### src/rtl/loop_control_if.sv
// loop_control_if: fetch, opcode and cell-status signals between loop_control and its neighbours
interface loop_control_if #(parameter int A_WIDTH = 12, parameter int D_WIDTH = 8);
  logic [A_WIDTH-1:0] pc;
  logic ack;
  logic op_valid;
  logic [D_WIDTH-1:0] op;
  logic [A_WIDTH-1:0] op_addr;
  logic op_ready;
  logic cell_valid;
  logic cell_zero;
  logic flush;
  logic halted;
  logic [1:0] error;
  modport master (output pc, ack, op_ready, flush, halted, error,
                  input op_valid, op, op_addr, cell_valid, cell_zero);
  modport slave (input pc, ack, op_ready, flush, halted, error,
                 output op_valid, op, op_addr, cell_valid, cell_zero);
endinterface

### src/rtl/loop_control.sv
// loop_control: program counter and [ ] branch resolution for the Brainfuck front end
module loop_control #(
  parameter int A_WIDTH = 12,
  parameter int D_WIDTH = 8,
  parameter int STACK_DEPTH = 16,
  parameter int NEST_WIDTH = 8
) (
  input logic clk,
  input logic reset,
  loop_control_if.master bus
);
  localparam int SP_W = $clog2(STACK_DEPTH) + 1;
  typedef enum logic [1:0] {RUN, SKIP, REDIR, HALT} state_t;
  state_t state_q, state_d;
  logic live_q;
  logic [A_WIDTH-1:0] pc_q, pc_d, ret;
  logic [SP_W-1:0] sp_q, sp_d;
  logic [SP_W-2:0] top;
  logic [NEST_WIDTH-1:0] depth_q, depth_d;
  logic halted_q, halted_d;
  logic [1:0] error_q, error_d;
  logic [A_WIDTH-1:0] stack_q [STACK_DEPTH];
  logic run, is_open, is_close, stall, ack, ready, push;
  // live_q holds fetch off for the first cycle after reset release
  always_comb begin
    run = live_q && state_q == RUN;
    is_open = bus.op_valid && bus.op == D_WIDTH'(8'h5B);
    is_close = bus.op_valid && bus.op == D_WIDTH'(8'h5D);
    stall = run && (is_open || is_close) && !bus.cell_valid;
    ack = (run && !stall) || state_q == SKIP;
    ready = ack || state_q == REDIR;
    ret = bus.op_addr + 1'b1;
    top = sp_q[SP_W-2:0] - 1'b1;
    state_d = state_q;
    pc_d = ack ? pc_q + 1'b1 : pc_q;
    sp_d = sp_q;
    depth_d = depth_q;
    halted_d = halted_q;
    error_d = error_q;
    push = 1'b0;
    if (state_q == REDIR) state_d = depth_q != '0 ? SKIP : RUN;
    if (state_q == SKIP && is_open) begin
      depth_d = depth_q + 1'b1;
      state_d = &depth_q ? HALT : SKIP;
      error_d = &depth_q ? 2'd3 : error_q;
    end
    if (state_q == SKIP && is_close) begin
      depth_d = depth_q - 1'b1;
      state_d = depth_q == NEST_WIDTH'(1) ? RUN : SKIP;
    end
    if (run && bus.op_valid && bus.op == '0) begin
      halted_d = 1'b1;
      state_d = HALT;
    end
    if (run && is_open && bus.cell_valid) begin
      if (bus.cell_zero) begin
        depth_d = NEST_WIDTH'(1);
        pc_d = ret;
        state_d = REDIR;
      end else if (sp_q == SP_W'(STACK_DEPTH)) begin
        error_d = 2'd1;
        state_d = HALT;
      end else begin
        push = 1'b1;
        sp_d = sp_q + 1'b1;
      end
    end
    if (run && is_close && bus.cell_valid) begin
      if (sp_q == '0) begin
        error_d = 2'd2;
        state_d = HALT;
      end else if (bus.cell_zero) begin
        sp_d = sp_q - 1'b1;
      end else begin
        pc_d = stack_q[top];
        state_d = REDIR;
      end
    end
  end
  always_ff @(posedge clk) begin
    if (reset) begin
      state_q <= RUN;
      live_q <= 1'b0;
      pc_q <= '0;
      sp_q <= '0;
      depth_q <= '0;
      halted_q <= 1'b0;
      error_q <= '0;
    end else begin
      state_q <= state_d;
      live_q <= 1'b1;
      pc_q <= pc_d;
      sp_q <= sp_d;
      depth_q <= depth_d;
      halted_q <= halted_d;
      error_q <= error_d;
    end
  end
  always_ff @(posedge clk)
    if (push) stack_q[sp_q[SP_W-2:0]] <= ret;
  assign bus.pc = pc_q;
  assign bus.ack = ack;
  assign bus.op_ready = ready;
  assign bus.flush = state_q == REDIR;
  assign bus.halted = halted_q;
  assign bus.error = error_q;
endmodule
### src/flat_wrapper.sv
// flat-port wrapper written by rule: the top's interface ports become plain ports
module loop_control_flat 
#(
  parameter int A_WIDTH = 12,
  parameter int D_WIDTH = 8,
  parameter int STACK_DEPTH = 16,
  parameter int NEST_WIDTH = 8
)
  (clk, reset, bus_pc, bus_ack, bus_op_ready, bus_flush, bus_halted, bus_error, bus_op_valid, bus_op, bus_op_addr, bus_cell_valid, bus_cell_zero);
  loop_control_if #(.A_WIDTH(A_WIDTH), .D_WIDTH(D_WIDTH)) bus_i ();
  input logic clk;
  input logic reset;
  output wire logic [$bits(bus_i.pc)-1:0] bus_pc;
  output wire logic [$bits(bus_i.ack)-1:0] bus_ack;
  output wire logic [$bits(bus_i.op_ready)-1:0] bus_op_ready;
  output wire logic [$bits(bus_i.flush)-1:0] bus_flush;
  output wire logic [$bits(bus_i.halted)-1:0] bus_halted;
  output wire logic [$bits(bus_i.error)-1:0] bus_error;
  input wire logic [$bits(bus_i.op_valid)-1:0] bus_op_valid;
  input wire logic [$bits(bus_i.op)-1:0] bus_op;
  input wire logic [$bits(bus_i.op_addr)-1:0] bus_op_addr;
  input wire logic [$bits(bus_i.cell_valid)-1:0] bus_cell_valid;
  input wire logic [$bits(bus_i.cell_zero)-1:0] bus_cell_zero;
  assign bus_pc = bus_i.pc;
  assign bus_ack = bus_i.ack;
  assign bus_op_ready = bus_i.op_ready;
  assign bus_flush = bus_i.flush;
  assign bus_halted = bus_i.halted;
  assign bus_error = bus_i.error;
  assign bus_i.op_valid = bus_op_valid;
  assign bus_i.op = bus_op;
  assign bus_i.op_addr = bus_op_addr;
  assign bus_i.cell_valid = bus_cell_valid;
  assign bus_i.cell_zero = bus_cell_zero;
  loop_control #(.A_WIDTH(A_WIDTH), .D_WIDTH(D_WIDTH), .STACK_DEPTH(STACK_DEPTH), .NEST_WIDTH(NEST_WIDTH)) u_core (.clk(clk), .reset(reset), .bus(bus_i));
endmodule
### config.mk
export PLATFORM = asap7
export DESIGN_NAME = loop_control_flat
export DESIGN_NICKNAME = d
export VERILOG_FILES = /design/src/rtl/loop_control_if.sv /design/src/rtl/loop_control.sv /design/src/flat_wrapper.sv
export SDC_FILE = /design/constraint.sdc
export NUM_CORES = 1
export LEC_CHECK = 0
export ABC_AREA = 1
export BUFFER_PORTS_ARGS = -buffer_cell BUFx3_ASAP7_75t_R
export CORE_ASPECT_RATIO = 0.5
export CORE_MARGIN = 1
export CORE_UTILIZATION = 30
export CORNER = WC
export CTS_BUF_LIST = BUFx4_ASAP7_75t_R
export CTS_CLUSTER_SIZE = 25
export DETAILED_ROUTE_END_ITERATION = 8
export SYNTH_ARGS = -nofsm -noshare
export SYNTH_HDL_FRONTEND = slang
export SYNTH_SLANG_ARGS = --single-unit
### constraint.sdc
# times in ps, capacitances in fF
create_clock -name clk -period 890 [get_ports clk]
set_input_delay 178 -clock clk [delete_from_list [all_inputs] [get_ports clk]]
set_output_delay 178 -clock clk [all_outputs]
set_load 0.5 [all_outputs]
## Word-level counts from Yosys, hierarchy flattened

Memories as Yosys holds them, arrays and structs flattened.
Cells that the tools add are included.

- Equality and inequality tests: 6
- Add/subtract/negate cells: 7
- Reduce and logical (&&, ||, !) cells: 24
- Muxes and demuxes: 42

Operators by type and width:

| cell | number |
|---|---|
| $mux 12 | 6 |
| $mux 2 | 18 |
| $mux 8 | 4 |
| $mux 5 | 6 |
| $add 12x1->12 const B | 2 |
| $eq 8x7->1 const B | 2 |
| $logic_and 1x1->1 | 14 |
| $add 8x1->8 const B | 1 |
| $eq 8x1->1 const B | 1 |
| $logic_not 8->1 | 1 |
| $mux 1 | 8 |
| $reduce_and 8->1 | 1 |
| $reduce_bool 8->1 | 1 |
| $sub 8x1->8 const B | 1 |
| $add 5x1->5 const B | 1 |
| $eq 5x5->1 const B | 1 |
| $logic_not 5->1 | 1 |
| $sub 5x1->5 const B | 1 |
| $sub 4x1->4 const B | 1 |
| $logic_or 1x1->1 | 3 |
| $eq 2x1->1 const B | 1 |
| $eq 2x2->1 const B | 1 |
| $logic_not 1->1 | 2 |
| $logic_not 2->1 | 1 |

- Output and inout port bits: 18
- Memories: 1
- Flip-flop bits (word level): 31
- Bits in writable memories: 192
- Bits of input ports: 25

Memories:

| memory | depth | width | rd ports | clocked after memory_dff | write ports | RTL line | RTL |
|---|---|---|---|---|---|---|---|
| u_core.stack_q | 16 | 12 | 1 | 0 | 1 | loop_control.sv:22 | `logic [A_WIDTH-1:0] stack_q [STACK_DEPTH];` |

## Longest topological paths before layout

Gate-level depths: netlist (run 1).

- Depth in word-level cells: 14
- Gate-level depth with buffers: 12
- Depth with buffers taken out: 11

## Worst setup path before layout (run 1)

OpenSTA, ideal clock, no wires.

- Path kind: input to output
- From: input port bus_op[7]
- To: output port bus_op_ready
- Required time: 712.0 ps
- Stages: 6
- Slack: 320.3 ps
- Data arrival time: 391.7 ps
- Cells stage by stage: OR2x2 NOR2x1 NAND2x1 AOI21x1 AOI21x1 OR3x1

- Longest elaborated chain between the ends: 9

Ends and longest elaborated chain:

| what | RTL line | RTL |
|---|---|---|
| from (decl) | flat_wrapper.sv:20 | `input wire logic [$bits(bus_i.op)-1:0] bus_op;` |
| $eq 8x7->1, on equally long branches | loop_control.sv:27, loop_control.sv:28 |  |
| $logic_and 1x1->1, on equally long branches | loop_control.sv:27, loop_control.sv:28 |  |
| $logic_or 1x1->1 * | loop_control.sv:29 | `stall = run && (is_open \|\| is_close) && !bus.cell_valid;` |
| $logic_and 1x1->1 * (2 in a row) | loop_control.sv:29 |  |
| $logic_not 1->1 * | loop_control.sv:30 | `ack = (run && !stall) \|\| state_q == SKIP;` |
| $logic_and 1x1->1 * | loop_control.sv:30 |  |
| $logic_or 1x1->1 * | loop_control.sv:30 |  |
| $logic_or 1x1->1 * | loop_control.sv:31 | `ready = ack \|\| state_q == REDIR;` |
| to (decl) | flat_wrapper.sv:15 | `output wire logic [$bits(bus_i.op_ready)-1:0] bus_op_ready;` |

Mark *: on every way between the ends. The rest lies on a longest branch, timed or not.

## Final worst setup path (run 1)

- From: register u_core.state_q[1]
- To: output port bus_op_ready

- Longest elaborated chain between the ends: 8

Ends and longest elaborated chain:

| what | RTL line | RTL |
|---|---|---|
| from (decl) | loop_control.sv:14 | `state_t state_q, state_d;` |
| from (signal assigned) | loop_control.sv:90 | `state_q <= state_d;` |
| $logic_not 2->1 | loop_control.sv:26 | `run = live_q && state_q == RUN;` |
| $logic_and 1x1->1 | loop_control.sv:26 |  |
| $logic_and 1x1->1 (2 in a row) | loop_control.sv:29 |  |
| $logic_not 1->1 | loop_control.sv:30 |  |
| $logic_and 1x1->1 | loop_control.sv:30 |  |
| $logic_or 1x1->1 | loop_control.sv:30 |  |
| $logic_or 1x1->1 * | loop_control.sv:31 |  |

Marked as above.

==> results.sh, run 1 <==
export IMPL_fin_cells=1528
export IMPL_p_leak_nw=2410
export IMPL_mostFrequentLayoutCells="223 x DFFHQNx1, 181 x NOR2x1, 178 x AO21x1"
export IMPL_worst_r2r_cell_count=11
export IMPL_hold_ws_ps=76.1
export IMPL_p_per_area_nw_per_um2=2430
export IMPL_avgViaCountPerCell=7.45
export IMPL_synthCells=1327
export IMPL_setup_viol_count_final=0
export IMPL_path_clk_slew_ps=29
export IMPL_clk_latency_ps=144
export IMPL_path_class="reg -> out"
export IMPL_initial_utilization=0.307
export IMPL_p_sw_w=0.000102
export IMPL_start_kind="flop"
export IMPL_root_buffer="BUFx4"
export IMPL_drt_pass1_iter_count=4
export IMPL_holdBufCountCts=0
export IMPL_finalSetupTns_ps=0
export IMPL_cap_violations=0
export IMPL_fillCellCount=2561
export IMPL_cts_tree="built"
export IMPL_p_sw_frac=0.236
export IMPL_yosysWarnings=1
export IMPL_p_seq_frac=0.543
export IMPL_avgRoutedWirePerCell_microns=2.53
export IMPL_dieArea_sq_um=669
export IMPL_maxSlewViolCount=0
export IMPL_cts_setup_buffers=0
export IMPL_vias=11400
export IMPL_drc=0
export IMPL_fp_coreArea_sq_um=552
export IMPL_gp_congestion=0.565
export IMPL_outcome="completed"
export IMPL_cp_end_kind="output pin"
export IMPL_maxSlewHeadroom=0.276
export IMPL_grt_pass1_vias=9996
export IMPL_yosys_register_bits=223
export IMPL_drive_gt1_frac=0.213
export IMPL_cts_resized=0
export IMPL_hold_class="reg -> reg"
export IMPL_grt_ovfl_total=0
export IMPL_fin_skew_ps=14.2
export IMPL_critPathMaxFanout=3
export IMPL_die_x_microns=35.6
export IMPL_synth_ff_type="DFFHQNx1"
export IMPL_routed_wl_microns=3870
export IMPL_holdPathStages=1
export IMPL_grt_pass1_wl_microns=5790
export IMPL_critPathSlowestCell="DFFHQNx1"
export IMPL_utilization=0.322
export IMPL_diodes=0
export IMPL_avgSynthCellArea_sq_um=0.128
export IMPL_worst_r2r_endpoint="u_core.bus.pc[11]"
export IMPL_dp_cells=1461
export IMPL_h_tree_depth=2
export IMPL_startpoint="u_core.state_q[1]"
export IMPL_crit_path_frequent_cell="AOI21x1"
export IMPL_power_w=0.000432
export IMPL_dpl_hpwl_microns=2670
export IMPL_rows=61
export IMPL_rsz0062_at_grt="false"
export IMPL_finalCritPeriodShare=0.777
export IMPL_p_int_w=0.000328
export IMPL_final_common_cell="DFFHQNx1"
export IMPL_tightest_slew_ps=232
export IMPL_ir_worst_vdd_uv=969
export IMPL_syn_area_sq_um=169
export IMPL_final_nets=1375
export IMPL_rrSetupSlack_ps=237
export IMPL_cts_made_buffers=40
export IMPL_drt_initial_drc_count=197
export IMPL_required_ps=712
export IMPL_grt_total_usage=0.0697
export IMPL_reg2reg_from="u_core.sp_q[0]"
export IMPL_clockPowerShare=0.413
export IMPL_endpoint="bus_op_ready"
export IMPL_crit_chain="INVx2, OR2x6, NOR2x2, INVx1, AOI21x1, AOI21x1, OR3x1, BUFx3"
export IMPL_clock_fmax_mhz=1450
export IMPL_die_h_microns=18.8
export IMPL_hold_viol=0
export IMPL_min_period_ps=691
export IMPL_arrival_ps=513
export IMPL_async_flop_share=0
export IMPL_power_frac_comb=0.044
export IMPL_seq_area_frac_synth=0.384
export IMPL_cp_slowest_stage_delay_ps=99
export IMPL_boundaryPins=43
export IMPL_port_buffers=42
export IMPL_cts_sinks=223
export IMPL_cts_buffer_depth=3
export IMPL_ant_nets=0
export IMPL_yosysUniqueCellTypes=38
export IMPL_synthesis_nets=1352
export IMPL_area_growth_pct=5.02
export IMPL_grt_max_degree=34
## layout make-up
class	count	area, sq um	area share
clock inverter	12	0.802	0.00451
timing repair buffer	61	5.18	0.0291
tap	153	4.46	0.0251
inverter	168	7.55	0.0425
multi-input combinational	856	89.2	0.502
sequential	223	65.0	0.366
clock buffer	55	5.61	0.0316
## cells by family (layout without fill, tap and decap cells)
kind of cell / after synthesis / in the layout / share of synthesized area
compound gates: 437 / 437 / 0.279
buf+inv: 248 / 296 / 0.0892
simple gates: 402 / 402 / 0.232
flops: 223 / 223 / 0.384
xor+xnor: 17 / 17 / 0.0161
## registers in the layout, summed over array words and instances, names as in the netlist
signal             flops
u_core.depth_q         8
u_core.live_q          1
u_core.stack_q       192
u_core.bus.halted      1
u_core.bus.pc         12
u_core.bus.error       2
u_core.sp_q            5
u_core.state_q         2
## synthesized netlist by cell type, types with 6 or more instances
cell type	count	area (sq um)
NAND2x1	61	5.34
BUFx6f	8	1.17
DFFHQNx1	223	65.0
NOR3x1	7	1.12
AND3x1	22	1.92
XOR2x2	17	2.73
NOR2x1	181	15.8
AO22x1	19	2.49
BUFx3	14	1.22
OA21x2	53	5.41
AOI22x1	9	1.31
OAI21x1	83	9.68
OAI22x1	34	4.96
INVx2	9	0.525
AOI21x1	36	4.20
BUFx2	46	3.35
INVx1	158	6.91
NAND3x1	7	1.12
NOR2x2	8	1.17
OA22x2	13	1.90
AND2x2	16	1.40
OA211x2	6	0.700
BUFx4f	9	1.05
OR3x1	48	4.20
AO21x1	178	15.6
NAND2x2	35	5.10
## power by group through the flow
stage               combinational, W  clock (W)  sequential, W
floorplan                  0.0000131          0       0.000243
global placement           0.0000191          0       0.000243
detailed placement         0.0000190          0       0.000243
CTS                        0.0000190   0.000179       0.000235
global route               0.0000198   0.000189       0.000234
finish                     0.0000189   0.000178       0.000235
## worst max-delay path: cells and delay by family, from the launching register on
family                 cells  cell delay [ps]
AO/OA/AOI/OAI              2               55
buffers and inverters      3               90
flip-flops                 1               99
AND/OR/NAND/NOR            3              127
## per-layer routing
layer,vias up,global-route usage,wire [microns]
M1,4439,-,-
M3,475,0.128,1710
M5,0,0.0134,86
M4,96,0.0162,283
M7,-,0,0
M2,6373,0.183,1780
M6,0,0,0
## stage by stage
step | area [sq um] | setup slack, ps
final | 178 | 199
after global routing | 178 | 171
after CTS | 178 | 188
after detailed placement | 171 | 219
after global placement | 171 | 227
after floorplan | 169 | 320
## worst min-delay path by stage
stage	startpoint	slack [ps]	end
2_1_floorplan	u_core.stack_q[12][5]	73	u_core.stack_q[12][5]
3_3_place_gp	u_core.stack_q[12][5]	76	u_core.stack_q[12][5]
3_5_place_dp	u_core.stack_q[12][5]	77	u_core.stack_q[12][5]
4_1_cts	bus_op_addr[0]	76	u_core.stack_q[3][0]
5_1_grt	bus_op_addr[0]	73	u_core.stack_q[1][0]
6_report	u_core.stack_q[12][5]	76	u_core.stack_q[12][5]
No activity file was read; power rests on OpenSTA's default activity.
==> inputs of run 2 (changes only) <==
==> constraint.sdc (replaced) <==
# times in ps, capacitances in fF
create_clock -name clk -period 655 [get_ports clk]
set_input_delay 131 -clock clk [delete_from_list [all_inputs] [get_ports clk]]
set_output_delay 131 -clock clk [all_outputs]
set_load 0.5 [all_outputs]
==> results.sh, run 2 (synthesized netlist as in run 1, its figures left out) <==
export IMPL_outcome="completed"
export IMPL_grt_total_usage=0.0712
export IMPL_avgViaCountPerCell=7.43
export IMPL_area_growth_pct=6.13
export IMPL_rsz0062_at_grt="false"
export IMPL_mostFrequentLayoutCells="223 x DFFHQNx1, 181 x NOR2x1, 178 x AO21x1"
export IMPL_power_frac_comb=0.044
export IMPL_setup_viol_count_final=0
export IMPL_required_ps=524
export IMPL_finalCritPeriodShare=0.945
export IMPL_drive_gt1_frac=0.226
export IMPL_avgRoutedWirePerCell_microns=2.53
export IMPL_cts_sinks=223
export IMPL_vias=11500
export IMPL_min_period_ps=619
export IMPL_boundaryPins=43
export IMPL_grt_pass1_wl_microns=5890
export IMPL_cts_buffer_depth=3
export IMPL_dpl_hpwl_microns=2730
export IMPL_critPathMaxFanout=7
export IMPL_hold_ws_ps=32.2
export IMPL_p_per_area_nw_per_um2=3230
export IMPL_maxSlewViolCount=0
export IMPL_cap_violations=0
export IMPL_p_seq_frac=0.549
export IMPL_drt_initial_drc_count=133
export IMPL_p_leak_nw=2460
export IMPL_grt_max_degree=39
export IMPL_hold_viol=0
export IMPL_drc=0
export IMPL_rrSetupSlack_ps=63
export IMPL_multi_input_area_sq_um=89.2
export IMPL_critPathSlowestCell="DFFHQNx1"
export IMPL_largest_reg_flops=192
export IMPL_worst_r2r_cell_count=10
export IMPL_cp_end_kind="output pin"
export IMPL_holdBufCountCts=0
export IMPL_crit_chain="INVx2, OR2x6, NOR2x2, NAND3x1, AOI21x1, OAI21x1, BUFx3"
export IMPL_dieArea_sq_um=669
export IMPL_path_clk_slew_ps=29
export IMPL_cts_tree="built"
export IMPL_die_x_microns=35.6
export IMPL_ir_worst_vdd_uv=1220
export IMPL_initial_utilization=0.307
export IMPL_tightest_slew_ps=203
export IMPL_p_int_w=0.000444
export IMPL_routed_wl_microns=3920
export IMPL_port_buffers=42
export IMPL_arrival_ps=488
export IMPL_gp_congestion=0.563
export IMPL_path_class="reg -> out"
export IMPL_grt_pass1_vias=10200
export IMPL_clockPowerShare=0.407
export IMPL_clock_fmax_mhz=1620
export IMPL_final_common_cell="DFFHQNx1"
export IMPL_root_buffer="BUFx4"
export IMPL_start_kind="flop"
export IMPL_worst_r2r_endpoint="u_core.bus.pc[1]"
export IMPL_endpoint="bus_ack"
export IMPL_startpoint="u_core.state_q[1]"
export IMPL_diodes=0
export IMPL_cp_slowest_stage_delay_ps=89
export IMPL_maxSlewHeadroom=0.365
export IMPL_p_sw_frac=0.231
export IMPL_finalSetupTns_ps=0
export IMPL_cts_made_buffers=40
export IMPL_drt_pass1_iter_count=4
export IMPL_p_sw_w=0.000134
export IMPL_final_nets=1401
export IMPL_fp_coreArea_sq_um=552
export IMPL_die_h_microns=18.8
export IMPL_h_tree_depth=2
export IMPL_reg2reg_from="u_core.sp_q[0]"
export IMPL_regArea_sq_um=65.0
export IMPL_fin_skew_ps=13.7
export IMPL_fillCellCount=2593
export IMPL_clk_latency_ps=143
export IMPL_hold_class="in -> reg"
export IMPL_grt_ovfl_total=0
export IMPL_ant_nets=0
export IMPL_rows=61
-- run 2: cell count changes in the layout (fill, tap and decap cells not counted), sizes merged --
cell  delta
BUF     +26
INV      -5
-- run 2: layer usage --
metal | global-route usage | vias to the layer above | wire (microns)
M7 | 0 | - | 0
M6 | 0 | 0 | 0
M5 | 0.0153 | 0 | 99
M4 | 0.0200 | 98 | 353
M3 | 0.132 | 535 | 1710
M2 | 0.181 | 6393 | 1760
M1 | - | 4486 | -
-- run 2: worst min path at each step --
stage / start / endpoint / cells past startpoint
floorplan: u_core.stack_q[12][5] / u_core.stack_q[12][5] / 1
global placement: u_core.stack_q[12][2] / u_core.stack_q[12][2] / 1
detailed placement: u_core.stack_q[12][5] / u_core.stack_q[12][5] / 1
CTS: bus_op_addr[0] / u_core.stack_q[3][0] / 2
global route: bus_op_addr[0] / u_core.stack_q[3][0] / 2
finish: bus_op_addr[0] / u_core.stack_q[3][0] / 2
-- run 2: power by group through the flow --
stage	registers, W	clock network (W)	logic, W
floorplan	0.000330	0	0.0000172
global placement	0.000330	0	0.0000257
detailed placement	0.000330	0	0.0000256
CTS	0.000319	0.000239	0.0000256
global route	0.000318	0.000252	0.0000270
finish	0.000319	0.000236	0.0000257
-- run 2: critical path: cells and delay by family (launching register included) --
kind	cells	cell delay, ps
AND/OR/NAND/NOR	3	103
flip-flops	1	89
AO/OA/AOI/OAI	2	82
buffers and inverters	2	71
-- run 2: per-stage QoR --
step / worst slack, ps / utilization / total power, W / cell area, sq um / std cells
3_5_place_dp: 67.4 / 0.314 / 0.000356 / 173 / 1483
2_1_floorplan: 149 / - / 0.000347 / 169 / 1327
5_1_grt: 4.46 / 0.325 / 0.000597 / 180 / 1549
4_1_cts: 16.6 / 0.325 / 0.000583 / 179 / 1546
3_3_place_gp: 66.4 / 0.314 / 0.000356 / 173 / 1483
6_report: 36.3 / 0.325 / 0.000581 / 180 / 1549
-- run 2: area by class of cell --
class                   instances  share of cell area
well taps                     153              0.0248
inverters                     168              0.0421
clock inverters                 7             0.00268
repair buffers                 87              0.0410
flip-flops and latches        223               0.362
clock buffers                  55              0.0312
multi-input cells             856               0.496
-- run 2: repair_timing --
action                     CTS  global route
setup buffers                1             3
pin swaps                    0             1
setup endpoints to repair    2             2
gates resized for setup      0             1
cloned                       0             0
